**src/rtl/bp_pkg.sv**
```systemverilog
// ---------------------------------------------------------------------------
// bp_pkg
// Shared definitions for the branch predictor table.
//   PC_IDX_LSB  : lowest PC bit used for the table index (word-aligned PCs)
//   STAT_W      : width of the performance statistics counters
//   ctr_init()  : reset value of a CTR_BITS-wide counter ("weakly taken",
//                 MSB set, all other bits clear)
// ---------------------------------------------------------------------------
package bp_pkg;

  localparam int PC_IDX_LSB = 2;
  localparam int STAT_W     = 32;

  function automatic int unsigned ctr_init(input int unsigned ctr_bits);
    return 32'd1 << (ctr_bits - 1);
  endfunction

endpackage : bp_pkg

```
**src/rtl/bp_sat_ctr.sv**
```systemverilog
// ---------------------------------------------------------------------------
// bp_sat_ctr
// Combinational next-state of one saturating direction counter.
//   value      in  CTR_BITS  current counter value
//   taken      in  1         resolved outcome (1 = count up, 0 = count down)
//   next_value out CTR_BITS  updated value, clamped to [0, 2^CTR_BITS-1]
// ---------------------------------------------------------------------------
module bp_sat_ctr #(
  parameter int CTR_BITS = 2
) (
  input  logic [CTR_BITS-1:0] value,
  input  logic                taken,
  output logic [CTR_BITS-1:0] next_value
);

  always_comb begin
    // NOTE: default first so every path assigns next_value and no latch is inferred.
    next_value = value;
    if (taken) begin
      if (value != '1) next_value = value + 1'b1;
    end else begin
      if (value != '0) next_value = value - 1'b1;
    end
  end

endmodule : bp_sat_ctr

```
**src/rtl/branch_predictor_table.sv**
```systemverilog
// ---------------------------------------------------------------------------
// branch_predictor_table
// Table of 2^INDEX_BITS saturating direction counters with a registered
// fetch-side lookup and an execute-side update port.
//
// Build option: define BP_GSHARE_EN to XOR a non-speculative global history
// register into the lookup index (gshare). Without it the predictor is pure
// bimodal and no history flops exist.
//
// Ports
//   clk, rst_n      clock, asynchronous active-low reset
//   lookup_valid    fetch requests a prediction this cycle
//   lookup_pc       PC of the fetched branch
//   pred_valid      registered, high one cycle after lookup_valid
//   pred_taken      registered prediction (counter MSB)
//   pred_index      registered table index, carried down the pipe to resolve
//   upd_valid       branch resolved this cycle
//   upd_index       index previously returned on pred_index
//   upd_taken       actual outcome
//   upd_pred        prediction that was made for this branch
//   mispredict_cnt  saturating count of updates with upd_taken != upd_pred
// ---------------------------------------------------------------------------
module branch_predictor_table
  import bp_pkg::*;
#(
  parameter int INDEX_BITS = 4,
  parameter int CTR_BITS   = 2,
  parameter int HIST_BITS  = 4
) (
  input  logic                  clk,
  input  logic                  rst_n,
  input  logic                  lookup_valid,
  input  logic [31:0]           lookup_pc,
  output logic                  pred_valid,
  output logic                  pred_taken,
  output logic [INDEX_BITS-1:0] pred_index,
  input  logic                  upd_valid,
  input  logic [INDEX_BITS-1:0] upd_index,
  input  logic                  upd_taken,
  input  logic                  upd_pred,
  output logic [STAT_W-1:0]     mispredict_cnt
);

  localparam int                DEPTH   = 1 << INDEX_BITS;
  localparam logic [CTR_BITS-1:0] CTR_RST = CTR_BITS'(ctr_init(CTR_BITS));

  logic [CTR_BITS-1:0]   table_q [DEPTH];
  logic [CTR_BITS-1:0]   ctr_next;
  logic [INDEX_BITS-1:0] pc_idx;
  logic [INDEX_BITS-1:0] lookup_idx;
  logic                  unused_pc_bits;

  assign pc_idx = lookup_pc[PC_IDX_LSB +: INDEX_BITS];

  // Only the index field of the PC matters; the rest is deliberately ignored.
  assign unused_pc_bits = ^{lookup_pc[31:PC_IDX_LSB+INDEX_BITS],
                            lookup_pc[PC_IDX_LSB-1:0]};

`ifdef BP_GSHARE_EN
  logic [HIST_BITS-1:0] ghr_q;

  // Lookup always hashes with the pre-shift history, even when an update
  // resolves on the same edge.
  assign lookup_idx = pc_idx ^ INDEX_BITS'(ghr_q);

  // History advances only on resolved branches (non-speculative). The cast
  // drops the oldest bit out of the top.
  always_ff @(posedge clk or negedge rst_n) begin
    if (!rst_n) begin
      ghr_q <= '0;
    end else if (upd_valid) begin
      ghr_q <= HIST_BITS'({ghr_q, upd_taken});
    end
  end
`else
  assign lookup_idx = pc_idx;
`endif

  // Single next-state calculator shared by all entries: only one counter
  // (the one at upd_index) can change per cycle.
  bp_sat_ctr #(
    .CTR_BITS (CTR_BITS)
  ) u_sat_ctr (
    .value      (table_q[upd_index]),
    .taken      (upd_taken),
    .next_value (ctr_next)
  );

  // Counter table: flops rather than RAM so every entry can be initialised
  // to weakly-taken by reset.
  always_ff @(posedge clk or negedge rst_n) begin
    if (!rst_n) begin
      // NOTE: this array is reset on purpose; a RAM macro could not do this,
      // so the table must stay as flops for the reset value to be defined.
      for (int i = 0; i < DEPTH; i++) table_q[i] <= CTR_RST;
    end else if (upd_valid) begin
      // NOTE: non-blocking, so a lookup on the same edge still sees the
      // pre-update counter (no bypass).
      table_q[upd_index] <= ctr_next;
    end
  end

  // Registered prediction. Index and direction hold when no lookup arrives.
  always_ff @(posedge clk or negedge rst_n) begin
    if (!rst_n) begin
      pred_valid <= 1'b0;
      pred_taken <= 1'b0;
      pred_index <= '0;
    end else begin
      pred_valid <= lookup_valid;
      if (lookup_valid) begin
        pred_index <= lookup_idx;
        pred_taken <= table_q[lookup_idx][CTR_BITS-1];
      end
    end
  end

  // Mispredict statistics, saturating at all-ones.
  always_ff @(posedge clk or negedge rst_n) begin
    if (!rst_n) begin
      mispredict_cnt <= '0;
    end else if (upd_valid && (upd_taken != upd_pred) && (mispredict_cnt != '1)) begin
      mispredict_cnt <= mispredict_cnt + 1'b1;
    end
  end

endmodule : branch_predictor_table
```
**config.mk**
```make
export PLATFORM = ihp-sg13g2
export DESIGN_NAME = branch_predictor_table
export DESIGN_NICKNAME = d
export VERILOG_FILES = /design/src/rtl/bp_pkg.sv /design/src/rtl/bp_sat_ctr.sv /design/src/rtl/branch_predictor_table.sv
export SDC_FILE = /design/constraint.sdc
export NUM_CORES = 1
export LEC_CHECK = 0
export ABC_CLOCK_PERIOD_IN_PS = 2300
export BUFFER_PORTS_ARGS = -buffer_cell sg13g2_buf_2
export CAP_MARGIN = 20
export CELL_PAD_IN_SITES_DETAIL_PLACEMENT = 0
export CELL_PAD_IN_SITES_GLOBAL_PLACEMENT = 1
export CORE_MARGIN = 20
export CORE_UTILIZATION = 50
export CTS_BUF_LIST = sg13g2_buf_4 sg13g2_buf_8
export CTS_CLUSTER_SIZE = 6
export DETAILED_ROUTE_END_ITERATION = 16
export GPL_ROUTABILITY_DRIVEN = 0
export GPL_TIMING_DRIVEN = 1
export PLACE_DENSITY = 0.95
export SLEW_MARGIN = 10
export SYNTH_ARGS = -nofsm -noshare
export SYNTH_HDL_FRONTEND = slang
export SYNTH_SLANG_ARGS = --single-unit
```
**constraint.sdc**
```tcl
create_clock -name clk -period 2.3 [get_ports clk]
set_input_delay 0.46 -clock clk [delete_from_list [all_inputs] [get_ports clk]]
set_output_delay 0.46 -clock clk [all_outputs]
set_load 0.01 [all_outputs]
```
**ihp-sg13g2_excerpts/config.mk**
```make
# Excerpt of ihp-sg13g2/config.mk
# The design's config.mk overrides what is set with ?=.
export DONT_USE_CELLS += \
sg13g2_lgcp_1 \
sg13g2_sighold \
sg13g2_slgcp_1 \
sg13g2_dfrbp_2
export IO_PLACER_V ?= Metal2
export IO_PLACER_H ?= Metal3
export CORE_MARGIN ?= 17.5
export PLACE_DENSITY ?= 0.65
export MIN_ROUTING_LAYER    ?= Metal2
export MAX_ROUTING_LAYER    ?= Metal5
```
**ihp-sg13g2_excerpts/tech.lef**
```lef
# Excerpt of ihp-sg13g2/lef/sg13g2_tech.lef
LAYER Metal1
  TYPE ROUTING ;
  DIRECTION HORIZONTAL ;
  PITCH 0.42 ;
  WIDTH 0.16 ;
END Metal1
LAYER Metal2
  TYPE ROUTING ;
  DIRECTION VERTICAL ;
  PITCH 0.48 ;
  WIDTH 0.20 ;
END Metal2
LAYER Metal3
  TYPE ROUTING ;
  DIRECTION HORIZONTAL ;
  PITCH 0.42 ;
  WIDTH 0.20 ;
END Metal3
LAYER Metal4
  TYPE ROUTING ;
  DIRECTION VERTICAL ;
  PITCH 0.48 ;
  WIDTH 0.20 ;
END Metal4
LAYER Metal5
  TYPE ROUTING ;
  DIRECTION HORIZONTAL ;
  PITCH 0.42 ;
  WIDTH 0.20 ;
END Metal5
# Excerpt of ihp-sg13g2/lef/sg13g2_stdcell.lef
SITE CoreSite
  CLASS CORE ;
  SIZE 0.48 BY 3.78 ;
END CoreSite
```
**ihp-sg13g2_excerpts/setRC.tcl**
```tcl
# Excerpt of ihp-sg13g2/setRC.tcl
# Resistance in kohm and capacitance in pF, per um of wire. Final timing uses extracted values instead.
set_layer_rc -layer Metal2 -resistance 2.53519E-03 -capacitance 1.69121E-04
set_layer_rc -layer Metal3 -resistance 1.54329E-03 -capacitance 1.82832E-04
set_layer_rc -layer Metal4 -resistance 6.31424E-04 -capacitance 1.66454E-04
set_layer_rc -layer Metal5 -resistance 6.84051E-04 -capacitance 8.57431E-05
set_wire_rc -signal -resistance 2.07259E-03 -capacitance 1.73072E-04
set_wire_rc -clock -resistance 2.48603E-03 -capacitance 1.44812E-04
```
**ihp-sg13g2_excerpts/cells.lib**
```liberty
/* Excerpt of the cell library that the flow read, with its values unchanged. It holds, for a
   selection of cell families, the type with the most total area after synthesis (run 1). Some cells
   of the worst setup path after synthesis (run 1) are included. Some of that path's arcs have their
   delay table, with only the index points near the path's slews and loads. Of an arc's conditions,
   only those that set its delay on the path are kept. Other cells, attributes and tables are
   omitted. */
/* ihp-sg13g2/lib/sg13g2_stdcell_typ_1p20V_25C.lib */
library (sg13g2_stdcell_typ_1p20V_25C) {
  delay_model : table_lookup;
  capacitive_load_unit (1,pf);
  leakage_power_unit : "1pW";
  time_unit : "1ns";
  voltage_unit : "1V";
  input_threshold_pct_fall : 50;
  input_threshold_pct_rise : 50;
  nom_temperature : 25;
  nom_voltage : 1.2;
  output_threshold_pct_fall : 50;
  output_threshold_pct_rise : 50;
  slew_lower_threshold_pct_fall : 20;
  slew_lower_threshold_pct_rise : 20;
  slew_upper_threshold_pct_fall : 80;
  slew_upper_threshold_pct_rise : 80;
  operating_conditions (sg13g2_stdcell_typ_1p20V_25C) {
    process : 1;
    temperature : 25;
    voltage : 1.2;
  }
  lu_table_template (TIMING_DELAY_7x7ds1) {
    variable_1 : input_net_transition;
    variable_2 : total_output_net_capacitance;
  }
  cell (sg13g2_and2_1) {
    area : 9.072;
    pin (X) {
      direction : "output";
      function : "(A*B)";
      timing () {
        related_pin : "A";
        timing_sense : positive_unate;
        timing_type : combinational;
        cell_rise (TIMING_DELAY_7x7ds1) {
          index_1 ("0.0186, 0.0966");
          index_2 ("0.001, 0.0234");
          values ( \
            "0.0662975, 0.135082", \
            "0.0984872, 0.168245" \
          );
        }
      }
    }
    pin (A) {
      direction : "input";
      capacitance : 0.00254256;
      rise_capacitance : 0.00254437;
      fall_capacitance : 0.00254074;
    }
    pin (B) {
      direction : "input";
      capacitance : 0.00253612;
      rise_capacitance : 0.0025895;
      fall_capacitance : 0.00248274;
    }
  }
  cell (sg13g2_buf_2) {
    area : 9.072;
    pin (X) {
      direction : "output";
      function : "A";
      timing () {
        related_pin : "A";
        timing_sense : positive_unate;
        timing_type : combinational;
        cell_rise (TIMING_DELAY_7x7ds1) {
          index_1 ("0.0186, 0.0966");
          index_2 ("0.001, 0.0468");
          values ( \
            "0.0560683, 0.126202", \
            "0.0935084, 0.164723" \
          );
        }
      }
    }
    pin (A) {
      direction : "input";
      capacitance : 0.00261926;
      rise_capacitance : 0.002663;
      fall_capacitance : 0.00257552;
    }
  }
  cell (sg13g2_dfrbpq_1) {
    area : 48.9888;
    cell_leakage_power : 510.516;
    pin (Q) {
      direction : "output";
      function : "IQ";
    }
    pin (CLK) {
      direction : "input";
      capacitance : 0.00276968;
      rise_capacitance : 0.00296935;
      fall_capacitance : 0.00253673;
    }
    pin (D) {
      direction : "input";
      capacitance : 0.00141962;
      rise_capacitance : 0.00140953;
      fall_capacitance : 0.00142972;
    }
    pin (RESET_B) {
      direction : "input";
      capacitance : 0.00508666;
      rise_capacitance : 0.00509659;
      fall_capacitance : 0.00507838;
    }
    ff (IQ,IQN) {
      clear : "RESET_B'";
      clocked_on : "CLK";
      next_state : "D";
    }
  }
  cell (sg13g2_mux2_1) {
    area : 18.144;
    cell_leakage_power : 246.339;
    pin (X) {
      direction : "output";
      function : "(!S*A0)+(S*A1)";
      timing () {
        related_pin : "A1";
        timing_sense : positive_unate;
        timing_type : combinational;
        cell_fall (TIMING_DELAY_7x7ds1) {
          index_1 ("0.0186, 0.0966");
          index_2 ("0.001, 0.0234");
          values ( \
            "0.0969935, 0.171768", \
            "0.128675, 0.204437" \
          );
        }
      }
    }
    pin (A0) {
      direction : "input";
      capacitance : 0.00278055;
      rise_capacitance : 0.00282301;
      fall_capacitance : 0.00273808;
    }
    pin (A1) {
      direction : "input";
      capacitance : 0.00288461;
      rise_capacitance : 0.0029269;
      fall_capacitance : 0.00284232;
    }
    pin (S) {
      direction : "input";
      capacitance : 0.00505031;
      rise_capacitance : 0.00509659;
      fall_capacitance : 0.00500403;
    }
  }
  cell (sg13g2_mux4_1) {
    area : 38.1024;
    pin (X) {
      direction : "output";
      function : "(A0*(!S0*!S1))+(A1*(S0*!S1))+(A2*(!S0*S1))+(A3*(S0*S1))";
      timing () {
        related_pin : "S0";
        timing_sense : negative_unate;
        timing_type : combinational;
        when : "(A2 * !A3 * S1)";
        cell_fall (TIMING_DELAY_7x7ds1) {
          index_1 ("0.0186, 0.0966");
          index_2 ("0.001, 0.0234, 0.039");
          values ( \
            "0.194835, 0.275779, 0.316005", \
            "0.234428, 0.315231, 0.355565" \
          );
        }
      }
    }
    pin (A0) {
      direction : "input";
      capacitance : 0.0027824;
      rise_capacitance : 0.00282588;
      fall_capacitance : 0.00273892;
    }
    pin (A1) {
      direction : "input";
      capacitance : 0.00275974;
      rise_capacitance : 0.00280055;
      fall_capacitance : 0.00271894;
    }
    pin (A2) {
      direction : "input";
      capacitance : 0.00278105;
      rise_capacitance : 0.0028228;
      fall_capacitance : 0.0027393;
    }
    pin (A3) {
      direction : "input";
      capacitance : 0.00284281;
      rise_capacitance : 0.00288339;
      fall_capacitance : 0.00280222;
    }
    pin (S0) {
      direction : "input";
      capacitance : 0.00824878;
      rise_capacitance : 0.00983066;
      fall_capacitance : 0.0066669;
    }
    pin (S1) {
      direction : "input";
      capacitance : 0.00501805;
      rise_capacitance : 0.0050733;
      fall_capacitance : 0.0049628;
    }
  }
  cell (sg13g2_nand3_1) {
    area : 9.072;
    cell_leakage_power : 87.1848;
    pin (Y) {
      direction : "output";
      function : "!(A*B*C)";
    }
    pin (A) {
      direction : "input";
      capacitance : 0.00287977;
      rise_capacitance : 0.00291574;
      fall_capacitance : 0.0028438;
    }
    pin (B) {
      direction : "input";
      capacitance : 0.00300949;
      rise_capacitance : 0.00311491;
      fall_capacitance : 0.00290407;
    }
    pin (C) {
      direction : "input";
      capacitance : 0.00297917;
      rise_capacitance : 0.00310025;
      fall_capacitance : 0.00285809;
    }
  }
  cell (sg13g2_nor2_1) {
    area : 7.2576;
    cell_leakage_power : 82.9235;
    pin (Y) {
      direction : "output";
      function : "!(A+B)";
    }
    pin (A) {
      direction : "input";
      capacitance : 0.00304068;
      rise_capacitance : 0.00301218;
      fall_capacitance : 0.00306918;
    }
    pin (B) {
      direction : "input";
      capacitance : 0.00291906;
      rise_capacitance : 0.00299277;
      fall_capacitance : 0.00284534;
    }
  }
  cell (sg13g2_o21ai_1) {
    area : 9.072;
    pin (Y) {
      direction : "output";
      function : "!((A1+A2)*B1)";
      timing () {
        related_pin : "A2";
        timing_sense : negative_unate;
        timing_type : combinational;
        cell_rise (TIMING_DELAY_7x7ds1) {
          index_1 ("0.0186, 0.0966");
          index_2 ("0.001, 0.0234");
          values ( \
            "0.0584838, 0.216364", \
            "0.0878974, 0.251992" \
          );
        }
      }
    }
    pin (A1) {
      direction : "input";
      capacitance : 0.00337155;
      rise_capacitance : 0.00346418;
      fall_capacitance : 0.00327892;
    }
    pin (A2) {
      direction : "input";
      capacitance : 0.0033406;
      rise_capacitance : 0.00352754;
      fall_capacitance : 0.00315366;
    }
    pin (B1) {
      direction : "input";
      capacitance : 0.00320963;
      rise_capacitance : 0.00329962;
      fall_capacitance : 0.00311964;
    }
  }
  cell (sg13g2_xnor2_1) {
    area : 14.5152;
    cell_leakage_power : 194.767;
    pin (Y) {
      direction : "output";
      function : "!(A^B)";
    }
    pin (A) {
      direction : "input";
      capacitance : 0.00562179;
      rise_capacitance : 0.00565498;
      fall_capacitance : 0.0055886;
    }
    pin (B) {
      direction : "input";
      capacitance : 0.00508831;
      rise_capacitance : 0.00510961;
      fall_capacitance : 0.00506701;
    }
  }
}
```
; ---- Yosys cells after proc, flatten, opt, wreduce, memory -nomap -nowiden
; Cells that the tools add are included.
[op_classes]
mux = 12
eq_ne = 3
order_cmp = 3
n_reduce_logical = 4
n_addsub = 3
bitwise = 2
[ops]
columns = operator, count
row1 = adder 32 x 1 -> 32 bit (second input constant), 1
row2 = bitwise mux 32 bit, 1
row3 = inequality test 32 bit (second input constant), 1
row4 = binary-select mux 2 bit (select 4 bit), 2
row5 = 2-to-1 mux 2 bit, 8
row6 = greater-or-equal comparator 5 bit (second input constant), 2
row7 = NOT 4 -> 5 bit, 2
row8 = demux 2 bit (select 4 bit), 1
row9 = less-than comparator 5 x 1 -> 1 bit (second input constant), 1
row10 = logical AND 1 bit, 3
row11 = adder 2 x 1 -> 2 bit (second input constant), 1
row12 = inequality test 2 bit (second input constant), 1
row13 = nonzero test 2 bit, 1
row14 = subtractor 2 x 1 -> 2 bit (second input constant), 1
row15 = inequality test 1 bit, 1
[totals]
inputBits = 42
ff_bits = 70
out_inout_bits = 38
wordCells = 47

; ---- Longest topological paths before layout
; Gate-level depths: netlist (run 1).
[depth]
ltp_word = 8
ltp_mapped = 8

; ---- By module
; From an unflattened synthesis (run 1), not the netlist that was laid out.
[unflattened]
cells_unflattened = 286
area_unflattened_um2 = 6290.5
[modules_own_cells]
columns = mod, n_inst, cells_each, seq_area_each_um2, area_per_inst_um2
row1 = branch_predictor_table, 1, 280, 3429.2, 6236.1
row2 = bp_sat_ctr, 1, 6, 0.0, 54.4

; ---- Least setup slack after synthesis (run 1)
; No wires, ideal clock.
[synth_path]
path_kind = input port to flip-flop
start = input port upd_index[1]
end = register table_q[10] (netlist name)
cell_stages = 8
t_arrival_ns = 1.425
path_slack_ns = 0.756
setup_time_ns = 0.118
path_buffers = 3
cell_sequence = buf_4 buf_4 mux4_1 mux2_1 o21ai_1 and2_1 buf_2 mux2_1
[synth_via]
elab_chain_cells = 8
[synth_lines]
columns = element, line_no
row1 = from (decl), branch_predictor_table.sv:38  ; input logic [INDEX_BITS-1:0] upd_index,
row2 = NOT 4 -> 5 bit (implied by the code) (*), "branch_predictor_table.sv:84, branch_predictor_table.sv:99"
row3 = binary-select mux 2 bit (select 4 bit), branch_predictor_table.sv:84  ; .value (table_q[upd_index]),
row4 = 2-to-1 mux 2 bit (implied by the code) (2 in a row), branch_predictor_table.sv:84
row5 = "subtractor 2 x 1 -> 2 bit, or another cell as far along", bp_sat_ctr.sv:22  ; if (value != '0) next_value = value - 1'b1;
row6 = "2-to-1 mux 2 bit, on equally long branches", "bp_sat_ctr.sv:22, bp_sat_ctr.sv:20"
row7 = 2-to-1 mux 2 bit, bp_sat_ctr.sv:19  ; if (taken) begin
row8 = bitwise mux 32 bit (*), branch_predictor_table.sv:99  ; table_q[upd_index] <= ctr_next;
row9 = "to (signal, indexed assignment)", branch_predictor_table.sv:99
row10 = to (decl), branch_predictor_table.sv:47  ; logic [CTR_BITS-1:0] table_q [DEPTH];
; Every way passes the cells marked *; elsewhere a longest branch is shown, timed or not. The select of a mux whose other input is x is not followed.
; A chain may end at the register's enable or synchronous reset.

; ---- Worst setup path in the final report (run 1)
[layout_path]
start = register mispredict_cnt[22]
end = register mispredict_cnt[6]
[layout_via]
elab_chain_cells = 2
[layout_lines]
columns = element, line_no
row1 = from (decl), branch_predictor_table.sv:41  ; output logic [STAT_W-1:0] mispredict_cnt
row2 = from (signal assigned), branch_predictor_table.sv:123  ; mispredict_cnt <= mispredict_cnt + 1'b1;
row3 = inequality test 32 bit, branch_predictor_table.sv:122  ; end else if (upd_valid && (upd_taken != upd_pred) && (mispredict_cnt != '1)) begin
row4 = logical AND 1 bit, branch_predictor_table.sv:122
; No other way between the ends.

; ---- Cells and area after synthesis (run 1), for the excerpt's cell types
[synth_cells_by_type]
columns = lib_cell, count, area_um2
row1 = dfrbpq_1, 70, 3429.2
row2 = mux2_1, 43, 780.2
row3 = mux4_1, 12, 457.2
row4 = xnor2_1, 13, 188.7
row5 = nor2_1, 25, 181.4
row6 = nand3_1, 15, 136.1
row7 = and2_1, 9, 81.6
row8 = o21ai_1, 8, 72.6
row9 = buf_2, 1, 9.1
row10 = other types (20), 106, 1065.1
row11 = total, 302, 6401.2

; ---- Slew, load and delay along the worst setup path after synthesis (run 1)
; No wires, ideal clock.
[synth_launch]
path_kind = input port to flip-flop
port_arrival_ns = 0.4600
[synth_path_arcs]
columns = lib_cell, pins, edges, input_slew_ns, output_load_pF, cell_delay_ns
row1 = buf_4, A to X, rise to rise, 0.0000, 0.0530, 0.1032
row2 = buf_4, A to X, rise to rise, 0.0680, 0.0453, 0.1338
row3 = mux4_1, S0 to X, rise to fall, 0.0625, 0.0028, 0.2238
row4 = mux2_1, A1 to X, fall to fall, 0.0383, 0.0117, 0.1409
row5 = o21ai_1, A2 to Y, fall to rise, 0.0600, 0.0025, 0.0852
row6 = and2_1, A to X, rise to rise, 0.0681, 0.0027, 0.0919
row7 = buf_2, A to X, rise to rise, 0.0268, 0.0234, 0.0944
row8 = mux2_1, A1 to X, rise to rise, 0.0588, 0.0014, 0.0923
[synth_path_end]
t_arrival_ns = 1.4254
required_ns = 2.1819
path_slack_ns = 0.7565

==> results of run 1 <==
[routing by layer]
layer   global-route usage (%)  wire length, um
Metal4                 0.03899              312
Metal2                   16.18             5638
Metal5                       0               12
Metal3                   9.674             4533
[Yosys cell counts (2+ instances only)]
cell type / number / area share [%]
nand3b_1: 2 / 0.40
nand2b_1: 6 / 0.85
or3_1: 2 / 0.40
or2_1: 4 / 0.57
o21ai_1: 8 / 1.1
dfrbpq_1: 70 / 54
and3_1: 5 / 0.99
mux2_1: 43 / 12
nor2_1: 25 / 2.8
nand4_1: 12 / 2.0
inv_1: 12 / 1.0
and4_1: 4 / 0.91
nor3_2: 3 / 0.77
mux4_1: 12 / 7.1
nand2_1: 12 / 1.4
a21oi_1: 12 / 1.7
xnor2_1: 13 / 2.9
and2_1: 9 / 1.3
nor4_1: 2 / 0.34
nand3_1: 15 / 2.1
nor3_1: 10 / 1.4
xor2_1: 7 / 1.6
buf_4: 3 / 0.68
buf_1: 6 / 0.68
[layout by cell type (no fill, tap or decap), drive strengths merged]
| cell type | count |
|---|---|
| nor4 | 3 |
| or2 | 4 |
| mux4 | 12 |
| xnor2 | 13 |
| nor2b | 1 |
| nand2 | 12 |
| a21oi | 13 |
| nand2b | 7 |
| mux2 | 43 |
| xor2 | 7 |
| and4 | 4 |
| and3 | 5 |
| nand4 | 12 |
| buf | 86 |
| inv | 22 |
| nand3 | 15 |
| dfrbpq | 70 |
| and2 | 9 |
| nor2 | 25 |
| o21ai | 8 |
| nor3 | 13 |
| or3 | 2 |
| nand3b | 2 |
[flip-flops by register name, indices dropped and copies added, names as in the netlist]
signal,cells
table_q,32
pred_index,4
pred_valid,1
pred_taken,1
mispredict_cnt,32
[final timing paths]
kind                            slack [ns]                              to                            from
worst max-delay path                  0.64   mispredict_cnt[6]$_DFFE_PN0P_  mispredict_cnt[22]$_DFFE_PN0P_
worst min register to register        0.29  mispredict_cnt[13]$_DFFE_PN0P_  mispredict_cnt[13]$_DFFE_PN0P_
worst min-delay path                  0.28            pred_valid$_DFF_PN0_                    lookup_valid
min in group asynchronous             0.38  mispredict_cnt[23]$_DFFE_PN0P_                           rst_n
max in group asynchronous             1.30         table_q[13]$_DFFE_PN1P_                           rst_n
worst max register to register        0.64   mispredict_cnt[6]$_DFFE_PN0P_  mispredict_cnt[22]$_DFFE_PN0P_
[cell families after synthesis]
group	share of synthesized area (%)
xor gates and xnor gates	4.535
muxes	19.33
buffers and inverters	2.523
DFF	53.57
and+or+nand+nor	16.98
AOI/OAI and AO/OA	3.061
[report_power, final]
part	switching, mW	internal, mW
logic	0.245	0.324
clock network	0.332	0.536
registers	0.151	2.08
total	0.728	2.94
[layout make-up]
cell class	instances	area, sq um
multi-input cells	210	2811
fillers	620	5020
repair buffers	69	593.3
inverters	12	65.32
clock inverters	10	54.43
clock buffers	17	391.9
flip-flops and latches	70	3429
[through the flow]
| stage | cells | cell area (sq um) | util, % |
|---|---|---|---|
| final | 388 | 7345 | 59.40 |
| after global routing | 388 | 7345 | 59.40 |
| after CTS | 388 | 7345 | 59.40 |
| after detailed placement | 361 | 6898 | 55.79 |
| after global placement | 361 | 6898 | 55.79 |
| after floorplan | 302 | 6401 | - |
[critical path, cell delays in order (launching register included)]
cell and delay [ns]:
dfrbpq_1 0.21, nand4_1 0.30, nor4_2 0.29, nand4_1 0.32, buf_1 0.18, o21ai_1 0.12
xnor2_1 0.11
==> summary.txt, run 1 <==
Clock network
  – Clock Latency Late Sink: 0.33 ns
  – Resize count post-CTS: 0
  – Clock slew at reported path FFs: 0.03 ns
  – Num CTS Buffers: 17
  – CTS tree: done
  – CTS root buf: buf_4
  – Cts hold-fix bufs: 0
  – Clock buffer depth: 2
  – Post-CTS Setup Bufs: 0
  – Max H-tree Level: 4
  – Clock sinks: 70

Routing
  – Routed Antenna Nets: 0
  – Drt drc: 0
  – First-pass DRT Iterations: 5
  – DRT iter0 DRCs: 169
  – Vias per cell: 6.415
  – WL final: 10500 um
  – Detailed-route via count: 2489
  – DR WL/cell: 27.05 um

Timing
  – Fin crit share: 72.09%
  – Min Hold Slack: 0.2832 ns
  – Slew @ Worst Pin: 0.3044 ns
  – Setup TNS: 0 ns
  – Crit path time final: 1.658 ns
  – Max Clk Rate: 603.1 MHz
  – Final worst setup slack: 0.6420 ns
  – Max-fanout violation count: 1
  – Fin Clk Skew: 0.004034 ns
  – Final setup viols: 0
  – Fin. Hold Viols: 0
  – Max-Slew Margin vs Limit: 87.86%
  – RSZ-0062 raised after global routing: false
  – Pins Over Slew Limit: 0

Setup path
  – Reg2Reg Depth: 6
  – Startpoint types: register
  – Crit Path Max Fanout: 6
  – Worst setup EP type: register
  – Crit path DAT: 1.86 ns
  – Critical path class: reg -> reg
  – Critical Path RT: 2.50 ns

Pwr
  – PwrDens: 499.1 mW/mm^2
  – Final total power: 3.666 mW
  – Leak: 361.3 nW
  – Peak VDD IR: 2.718 mV

Die
  – Die Span Y: 153.1 um
  – Number of I/O pins: 80
  – Core Footprint: 0.01237 sq mm
  – Initial core utilization: 51.77%
  – Die X-Extent: 153.1 um
  – Row count: 29
  – Die ar.: 0.02345 sq mm
  – N_taps: 0

GRT
  – Largest net degree at the start of global routing: 17
  – Initial antenna violation count: 0
  – Vias in the first global route: 2609
  – GRT overflow: 0
  – First-pass GRT wire length: 16860 um
  – Global-route usage over all layers: 6.274%

Synth
  – Post-Syn Nets: 344
  – Top FF cell, synth: dfrbpq_1
  – Synthesized area: 0.006401 sq mm
  – Yosys cell types: 29
  – Yosys warns: 1
  – Syn_area_per_cell: 21.20 sq um
  – Post-synthesis sequential area ratio: 53.57%
  – Syn Inst Count: 302
  – Yosys reg bits: 70

Cells and area
  – Layout cell share with drive strength beyond 1: 19.07%
  – Final-stage net count: 422
  – N_diodes: 0
  – Synth-to-layout area growth: 14.74%

Min path
  – Hold path depth: 1
  – HP Class: in -> reg

Placement
  – HPWL after detailed placement: 8101 um
  – IO Port Bufs: 51
  – Place WS: 0.4696 ns

Outcome
  – Failing checks: max-fanout violations
  – Status: finished, violations left

Run
  – Maxcap violations: 0
Note: power is estimated with default switching activity, not from simulation.
==> run 2, diff against run 1 <==
--- a/config.mk
+++ b/config.mk
@@ -5,19 +5,19 @@
 export SDC_FILE = /design/constraint.sdc
 export NUM_CORES = 1
 export LEC_CHECK = 0
-export ABC_CLOCK_PERIOD_IN_PS = 2300
+export ABC_CLOCK_PERIOD_IN_PS = 1460
 export BUFFER_PORTS_ARGS = -buffer_cell sg13g2_buf_2
 export CAP_MARGIN = 20
 export CELL_PAD_IN_SITES_DETAIL_PLACEMENT = 0
 export CELL_PAD_IN_SITES_GLOBAL_PLACEMENT = 1
 export CORE_MARGIN = 20
-export CORE_UTILIZATION = 50
+export CORE_UTILIZATION = 42
 export CTS_BUF_LIST = sg13g2_buf_4 sg13g2_buf_8
 export CTS_CLUSTER_SIZE = 6
 export DETAILED_ROUTE_END_ITERATION = 16
 export GPL_ROUTABILITY_DRIVEN = 0
 export GPL_TIMING_DRIVEN = 1
-export PLACE_DENSITY = 0.95
+export PLACE_DENSITY = 0.91
 export SLEW_MARGIN = 10
 export SYNTH_ARGS = -nofsm -noshare
 export SYNTH_HDL_FRONTEND = slang
==> constraint.sdc (replaced) <==
create_clock -name clk -period 1.46 [get_ports clk]
set_input_delay 0.292 -clock clk [delete_from_list [all_inputs] [get_ports clk]]
set_output_delay 0.292 -clock clk [all_outputs]
set_load 0.01 [all_outputs]
==> summary.txt, run 2 (synthesis gave the netlist of run 1 again) <==
Outcome
  – Status: finished, violations left (unchanged)
  – Failing checks: max-fanout violations (unchanged)

Routing
  – Routed Antenna Nets: 0 (unchanged)
  – Detailed-route via count: 2576 (was 2489)
  – Vias per cell: 6.489 (was 6.415)
  – DRT iter0 DRCs: 97 (was 169)
  – DR WL/cell: 28.40 um (was 27.05 um)
  – Drt drc: 0 (unchanged)
  – WL final: 11270 um (was 10500 um)
  – First-pass DRT Iterations: 4 (was 5)

Setup path
  – Crit Path Max Fanout: 7 (was 6)
  – Startpoint types: register (unchanged)
  – Worst setup EP type: register (unchanged)
  – CP max-delay cell: or3_1 (was nand4_1)
  – Critical path class: reg -> reg (unchanged)
  – Top delay family on crit path: simple AND/OR/NAND/NOR gates (unchanged)
  – CP Cell Sequence: nand3_1 -> or3_1 -> or3_1 -> nor4_1 -> xor2_1 (was nand4_1 -> nor4_2 -> nand4_1 -> buf_1 -> o21ai_1 -> xnor2_1)
  – CP dominant cell by count: or3_1 (was nand4_1)
  – Crit path DAT: 1.56 ns (was 1.86 ns)
  – Critical Path RT: 1.66 ns (was 2.50 ns)
  – Crit path largest cell delay: 0.26 ns (was 0.32 ns)
  – CP bufs+invs: 0 (was 1)

Cells and area
  – Final-stage net count: 431 (was 422)
  – N_diodes: 0 (unchanged)
  – Top Registers: mispredict_cnt x32, table_q x32, pred_index x4 (unchanged)
  – Synth-to-layout area growth: 16.81% (was 14.74%)
  – Layout cell share with drive strength beyond 1: 20.65% (was 19.07%)
  – Filler instances: 779 (was 620)
  – Multi-input logic area: 0.002823 sq mm (was 0.002811 sq mm)
  – Final std cells w/o fill: 397 (was 388)
  – Register area: 0.003429 sq mm (unchanged)
  – Most frequent cells in the layout: dfrbpq_1, buf_2, mux2_1 (unchanged)
  – Leading cell type in the layout, fill and taps excluded: dfrbpq_1 (unchanged)

Pwr
  – Peak VDD IR: 9.372 mV (was 2.718 mV)
  – PwrDens: 778.9 mW/mm^2 (was 499.1 mW/mm^2)
  – Sequential fraction of design power: 60.5% (was 60.8%)
  – Clk network pwr share: 23.7% (about the same)
  – P_sw: 1.185 mW (was 728.4 uW)
  – Internal Power: 4.638 mW (was 2.937 mW)
  – Logic pwr share: 15.8% (was 15.5%)
  – Leak: 480.3 nW (was 361.3 nW)
  – Switching share of power: 20.35% (was 19.87%)

Die
  – Die ar.: 0.02672 sq mm (was 0.02345 sq mm)
  – Die Span Y: 163.5 um (was 153.1 um)
  – N_taps: 0 (unchanged)
  – Row count: 31 (was 29)
  – Die X-Extent: 163.5 um (was 153.1 um)
  – Core Footprint: 0.01440 sq mm (was 0.01237 sq mm)
  – Number of I/O pins: 80 (unchanged)
  – Initial core utilization: 44.46% (was 51.77%)

Timing
  – RSZ-0062 raised after global routing: false (unchanged)
  – Max-fanout violation count: 1 (unchanged)
  – Slew @ Worst Pin: 0.2875 ns (was 0.3044 ns)
  – Crit path time final: 1.365 ns (was 1.658 ns)
  – Fin. Hold Viols: 0 (unchanged)
  – Max-Slew Margin vs Limit: 88.54% (was 87.86%)
  – Setup TNS: 0 ns (unchanged)
  – Fin crit share: 93.47% (was 72.09%)
  – Final setup viols: 0 (unchanged)
  – Pins Over Slew Limit: 0 (unchanged)
  – Max Clk Rate: 732.8 MHz (was 603.1 MHz)
  – Fin Clk Skew: 0.003309 ns (was 0.004034 ns)

GRT
  – GRT overflow: 0 (unchanged)
  – Global-route usage over all layers: 6.028% (was 6.274%)
  – First-pass GRT wire length: 17820 um (was 16860 um)
  – Largest net degree at the start of global routing: 17 (unchanged)
  – Initial antenna violation count: 0 (unchanged)
  – Vias in the first global route: 2669 (was 2609)

Clock network
  – Clock sinks: 70 (unchanged)
  – Cts hold-fix bufs: 0 (unchanged)
  – Clock buffer depth: 2 (unchanged)
  – CTS tree: done (unchanged)
  – Clock Latency Late Sink: 0.33 ns (about the same)
  – Clock slew at reported path FFs: 0.03 ns (about the same)
  – Post-CTS Setup Bufs: 0 (unchanged)
  – Resize count post-CTS: 0 (unchanged)
  – Max H-tree Level: 4 (unchanged)
  – CTS root buf: buf_4 (unchanged)
  – Num CTS Buffers: 17 (unchanged)

Placement
  – # placed instances: 370 (was 361)
  – HPWL after detailed placement: 8493 um (was 8101 um)
  – IO Port Bufs: 51 (unchanged)

Min path
  – HP Class: in -> reg (unchanged)

Run
  – Maxcap violations: 0 (unchanged)
-- run 2: path summary, 6_finish.rpt --
path                                                 from                             end  slack [ns]  depth (start not counted)
min in group asynchronous                           rst_n         table_q[31]$_DFFE_PN1P_        0.18                          1
setup / recovery            mispredict_cnt[4]$_DFFE_PN0P_  mispredict_cnt[22]$_DFFE_PN0P_         0.1                          5
setup reg to reg            mispredict_cnt[4]$_DFFE_PN0P_  mispredict_cnt[22]$_DFFE_PN0P_         0.1                          5
hold / removal                               lookup_valid            pred_valid$_DFF_PN0_        0.11                          1
hold reg to reg            mispredict_cnt[25]$_DFFE_PN0P_  mispredict_cnt[25]$_DFFE_PN0P_        0.30                          1
max in group asynchronous                           rst_n         table_q[19]$_DFFE_PN1P_        0.83                          3
-- run 2: through the flow --
step                total power [mW]  util [%]  instance area [sq um]  hold slack [ns]  setup slack (ns)
finish                         5.824     51.93                   7477           0.1119           0.09528
global route                   6.065     51.93                   7477          0.08700           0.02228
CTS                            5.858     51.83                   7463          0.09891           0.08977
detailed placement             4.456     48.73                   7016           0.2866           0.01239
global placement               4.407     48.73                   7016           0.2809           0.04810
floorplan                      4.130         -                   6401           0.2912           0.08446
-- run 2: power by group through the flow --
stage / registers, mW / clock network, mW / logic [mW]
2_1_floorplan: 3.47 / 0 / 0.656
3_3_place_gp: 3.52 / 0 / 0.883
3_5_place_dp: 3.55 / 0 / 0.910
4_1_cts: 3.53 / 1.40 / 0.928
5_1_grt: 3.57 / 1.49 / 1.00
6_report: 3.53 / 1.38 / 0.918
-- run 2: final cells by class --
class	count	share of cell area, %
inverter	12	0.8736
clock inverter	10	0.7280
timing repair buffer	78	9.537
multi-input combinational	210	37.76
clock buffer	17	5.241
sequential	70	45.86
-- run 2: per-layer routing --
layer | global-route usage [%] | part of all wire [%] | wire length [um] | vias to the layer above
Metal1 | - | - | - | 1339
Metal4 | 0 | 1.7 | 188 | 0
Metal5 | 0 | 0 | 0 | -
Metal3 | 8.786 | 42 | 4739 | 33
Metal2 | 16.21 | 56 | 6345 | 1204
==> run 3, diff against run 2 <==
--- a/config.mk
+++ b/config.mk
@@ -5,12 +5,12 @@
 export SDC_FILE = /design/constraint.sdc
 export NUM_CORES = 1
 export LEC_CHECK = 0
-export ABC_CLOCK_PERIOD_IN_PS = 1460
+export ABC_CLOCK_PERIOD_IN_PS = 1200
 export BUFFER_PORTS_ARGS = -buffer_cell sg13g2_buf_2
 export CAP_MARGIN = 20
 export CELL_PAD_IN_SITES_DETAIL_PLACEMENT = 0
 export CELL_PAD_IN_SITES_GLOBAL_PLACEMENT = 1
-export CORE_MARGIN = 20
+export CORE_MARGIN = 24
 export CORE_UTILIZATION = 42
 export CTS_BUF_LIST = sg13g2_buf_4 sg13g2_buf_8
 export CTS_CLUSTER_SIZE = 6
==> constraint.sdc (replaced) <==
create_clock -name clk -period 1.2 [get_ports clk]
set_input_delay 0.24 -clock clk [delete_from_list [all_inputs] [get_ports clk]]
set_output_delay 0.24 -clock clk [all_outputs]
set_load 0.01 [all_outputs]
==> summary.txt, run 3 (synthesis gave the netlist of run 1 again) <==
Routing
  – First-pass DRT Iterations: 4 (unchanged)
  – Metal3 routed WL: 5001 um (was 4739 um)
  – WL final: 12660 um (was 11270 um)
  – WL Metal2: 7395 um (was 6345 um)
  – Drt drc: 0 (unchanged)
  – DR WL/cell: 27.35 um (was 28.40 um)
  – DRT iter0 DRCs: 133 (was 97)
  – Routed Antenna Nets: 0 (unchanged)
  – Metal4 wire len: 267 um (was 188 um)
  – Vias per cell: 6.123 (was 6.489)
  – Detailed-route via count: 2835 (was 2576)

Clock network
  – Clock sinks: 70 (unchanged)
  – Cts hold-fix bufs: 0 (unchanged)
  – Num CTS Buffers: 17 (unchanged)
  – Clock buffer depth: 2 (unchanged)
  – Clock slew at reported path FFs: 0.03 ns (about the same)
  – Clock Latency Late Sink: 0.34 ns (was 0.33 ns)
  – CTS root buf: buf_4 (unchanged)
  – CTS tree: done (unchanged)
  – Max H-tree Level: 4 (unchanged)

Outcome
  – Failing checks: max-fanout violations, negative setup slack (was max-fanout violations)
  – Status: finished, violations left (unchanged)

Die
  – Number of I/O pins: 80 (unchanged)
  – Die X-Extent: 171.5 um (was 163.5 um)
  – Row count: 32 (was 31)
  – N_taps: 0 (unchanged)
  – Die Span Y: 171.5 um (was 163.5 um)
  – Initial core utilization: 42.90% (was 44.46%)
  – Core Footprint: 0.01492 sq mm (was 0.01440 sq mm)
  – Die ar.: 0.02940 sq mm (was 0.02672 sq mm)

Cells and area
  – Design Area, Final: 0.008188 sq mm (was 0.007477 sq mm)
  – Filler instances: 807 (was 779)
  – Synth-to-layout area growth: 27.92% (was 16.81%)
  – Top Registers: mispredict_cnt x32, table_q x32, pred_index x4 (unchanged)
  – Most frequent cells in the layout: buf_1, buf_2, dfrbpq_1 (was dfrbpq_1, buf_2, mux2_1)
  – Layout cell share with drive strength beyond 1: 25.92% (was 20.65%)
  – Final core occ: 54.88% (was 51.93%)
  – Leading cell type in the layout, fill and taps excluded: buf_1 (was dfrbpq_1)
  – Final-stage net count: 492 (was 431)
  – N_diodes: 0 (unchanged)

Run
  – Maxcap violations: 0 (unchanged)

Placement
  – IO Port Bufs: 51 (unchanged)
  – HPWL after detailed placement: 9663 um (was 8493 um)
  – Post-place instance area: 0.007486 sq mm (was 0.007016 sq mm)

Setup path
  – Crit path DAT: 1.45 ns (was 1.56 ns)
  – CP bufs+invs: 0 (unchanged)
  – CP Cell Sequence: nand3_1 -> or3_1 -> or3_2 -> nor4_2 -> xor2_1 (was nand3_1 -> or3_1 -> or3_1 -> nor4_1 -> xor2_1)
  – Startpoint types: register (unchanged)
  – WP depth: 5 (unchanged)
  – Setup crit end: mispredict_cnt[22]$_DFFE_PN0P_ (unchanged)
  – Worst setup EP type: register (unchanged)
  – Critical path origin: mispredict_cnt[0]$_DFFE_PN0P_ (was mispredict_cnt[4]$_DFFE_PN0P_)
  – Reg2Reg Depth: 5 (unchanged)
  – Critical Path RT: 1.40 ns (was 1.66 ns)
  – Crit Path Max Fanout: 6 (was 7)
  – Crit path largest cell delay: 0.25 ns (was 0.26 ns)
  – Reg2reg setup slack: -0.05 ns (was 0.1 ns)
  – Critical path class: reg -> reg (unchanged)
  – Reg-to-Reg Start: mispredict_cnt[0]$_DFFE_PN0P_ (was mispredict_cnt[4]$_DFFE_PN0P_)
  – Top delay family on crit path: simple AND/OR/NAND/NOR gates (unchanged)
  – Critical R2R Capture: mispredict_cnt[22]$_DFFE_PN0P_ (unchanged)
  – CP max-delay cell: or3_2 (was or3_1)

Pwr
  – Leak: 474.2 nW (was 480.3 nW)
  – Peak VDD IR: 8.331 mV (was 9.372 mV)
  – Final total power: 7.262 mW (was 5.824 mW)
  – PwrDens: 886.9 mW/mm^2 (was 778.9 mW/mm^2)

Timing
  – Fin. Hold Viols: 0 (unchanged)
  – Fin Clk Skew: 0.004878 ns (was 0.003309 ns)
  – Final worst setup slack: -0.04904 ns (was 0.09528 ns)
  – Crit path time final: 1.249 ns (was 1.365 ns)
  – Max-Slew Margin vs Limit: 90.43% (was 88.54%)
  – Pins Over Slew Limit: 0 (unchanged)
  – Setup TNS: -0.04904 ns (was 0 ns)
  – Slew @ Worst Pin: 0.2399 ns (was 0.2875 ns)
  – RSZ-0062 raised after global routing: true (was false)
  – Fin crit share: 104.1% (was 93.47%)
  – Final setup viols: 1 (was 0)
  – Max Clk Rate: 800.6 MHz (was 732.8 MHz)
  – Max-fanout violation count: 1 (unchanged)
  – Min Hold Slack: 0.06171 ns (was 0.1119 ns)

GRT
  – GRT overflow: 0 (unchanged)
  – Global-route usage over all layers: 5.928% (was 6.028%)
  – First-pass GRT wire length: 19440 um (was 17820 um)
  – Largest net degree at the start of global routing: 17 (unchanged)
  – Initial antenna violation count: 0 (unchanged)
  – Vias in the first global route: 2944 (was 2669)

Min path
  – Hold path depth: 1 (unchanged)
  – HP Class: in -> reg (unchanged)
run 3: worst min path at each step:
stage                                     end                           start
2_1_floorplan            pred_valid$_DFF_PN0_                    lookup_valid
3_3_place_gp   mispredict_cnt[15]$_DFFE_PN0P_  mispredict_cnt[15]$_DFFE_PN0P_
3_5_place_dp           pred_taken$_DFFE_PN0P_          pred_taken$_DFFE_PN0P_
4_1_cts                  pred_valid$_DFF_PN0_                    lookup_valid
5_1_grt                  pred_valid$_DFF_PN0_                    lookup_valid
6_report                 pred_valid$_DFF_PN0_                    lookup_valid
run 3: repair_timing:
action                                  CTS  global route
pin swaps                                 6            30
endpoints found under the setup margin    8            42
endpoints found under the hold margin     0             0
resized for setup                         1            28
setup buffers                             4             7
run 3: metal layers:
layer | global-route usage (%) | up-vias | share of wire, %
Metal5 | 0 | - | 0
Metal4 | 0.04644 | 0 | 2.1
Metal3 | 8.576 | 56 | 39
Metal2 | 15.94 | 1319 | 58
Metal1 | - | 1460 | -
run 3: final cells by class:
type	count	area, sq um	share of cell area [%]
multi-input combinational	210	2883	35.21
inverter	12	65.32	0.7977
sequential	70	3447	42.10
clock buffer	17	391.9	4.786
clock inverter	15	81.65	0.9971
timing repair buffer	139	1319	16.11
run 3: where the power goes:
| group | switching [mW] | internal (mW) | total [mW] |
|---|---|---|---|
| logic | 0.571 | 0.720 | 1.29 |
| registers | 0.263 | 3.99 | 4.26 |
| clock network | 0.673 | 1.04 | 1.71 |
run 3: stage by stage:
step / instances / setup WS (ns)
3_3_place_gp: 419 / -0.1361
3_5_place_dp: 420 / -0.1575
6_report: 463 / -0.04904
4_1_cts: 456 / 0.002474
2_1_floorplan: 302 / -0.03787
5_1_grt: 463 / -0.1209
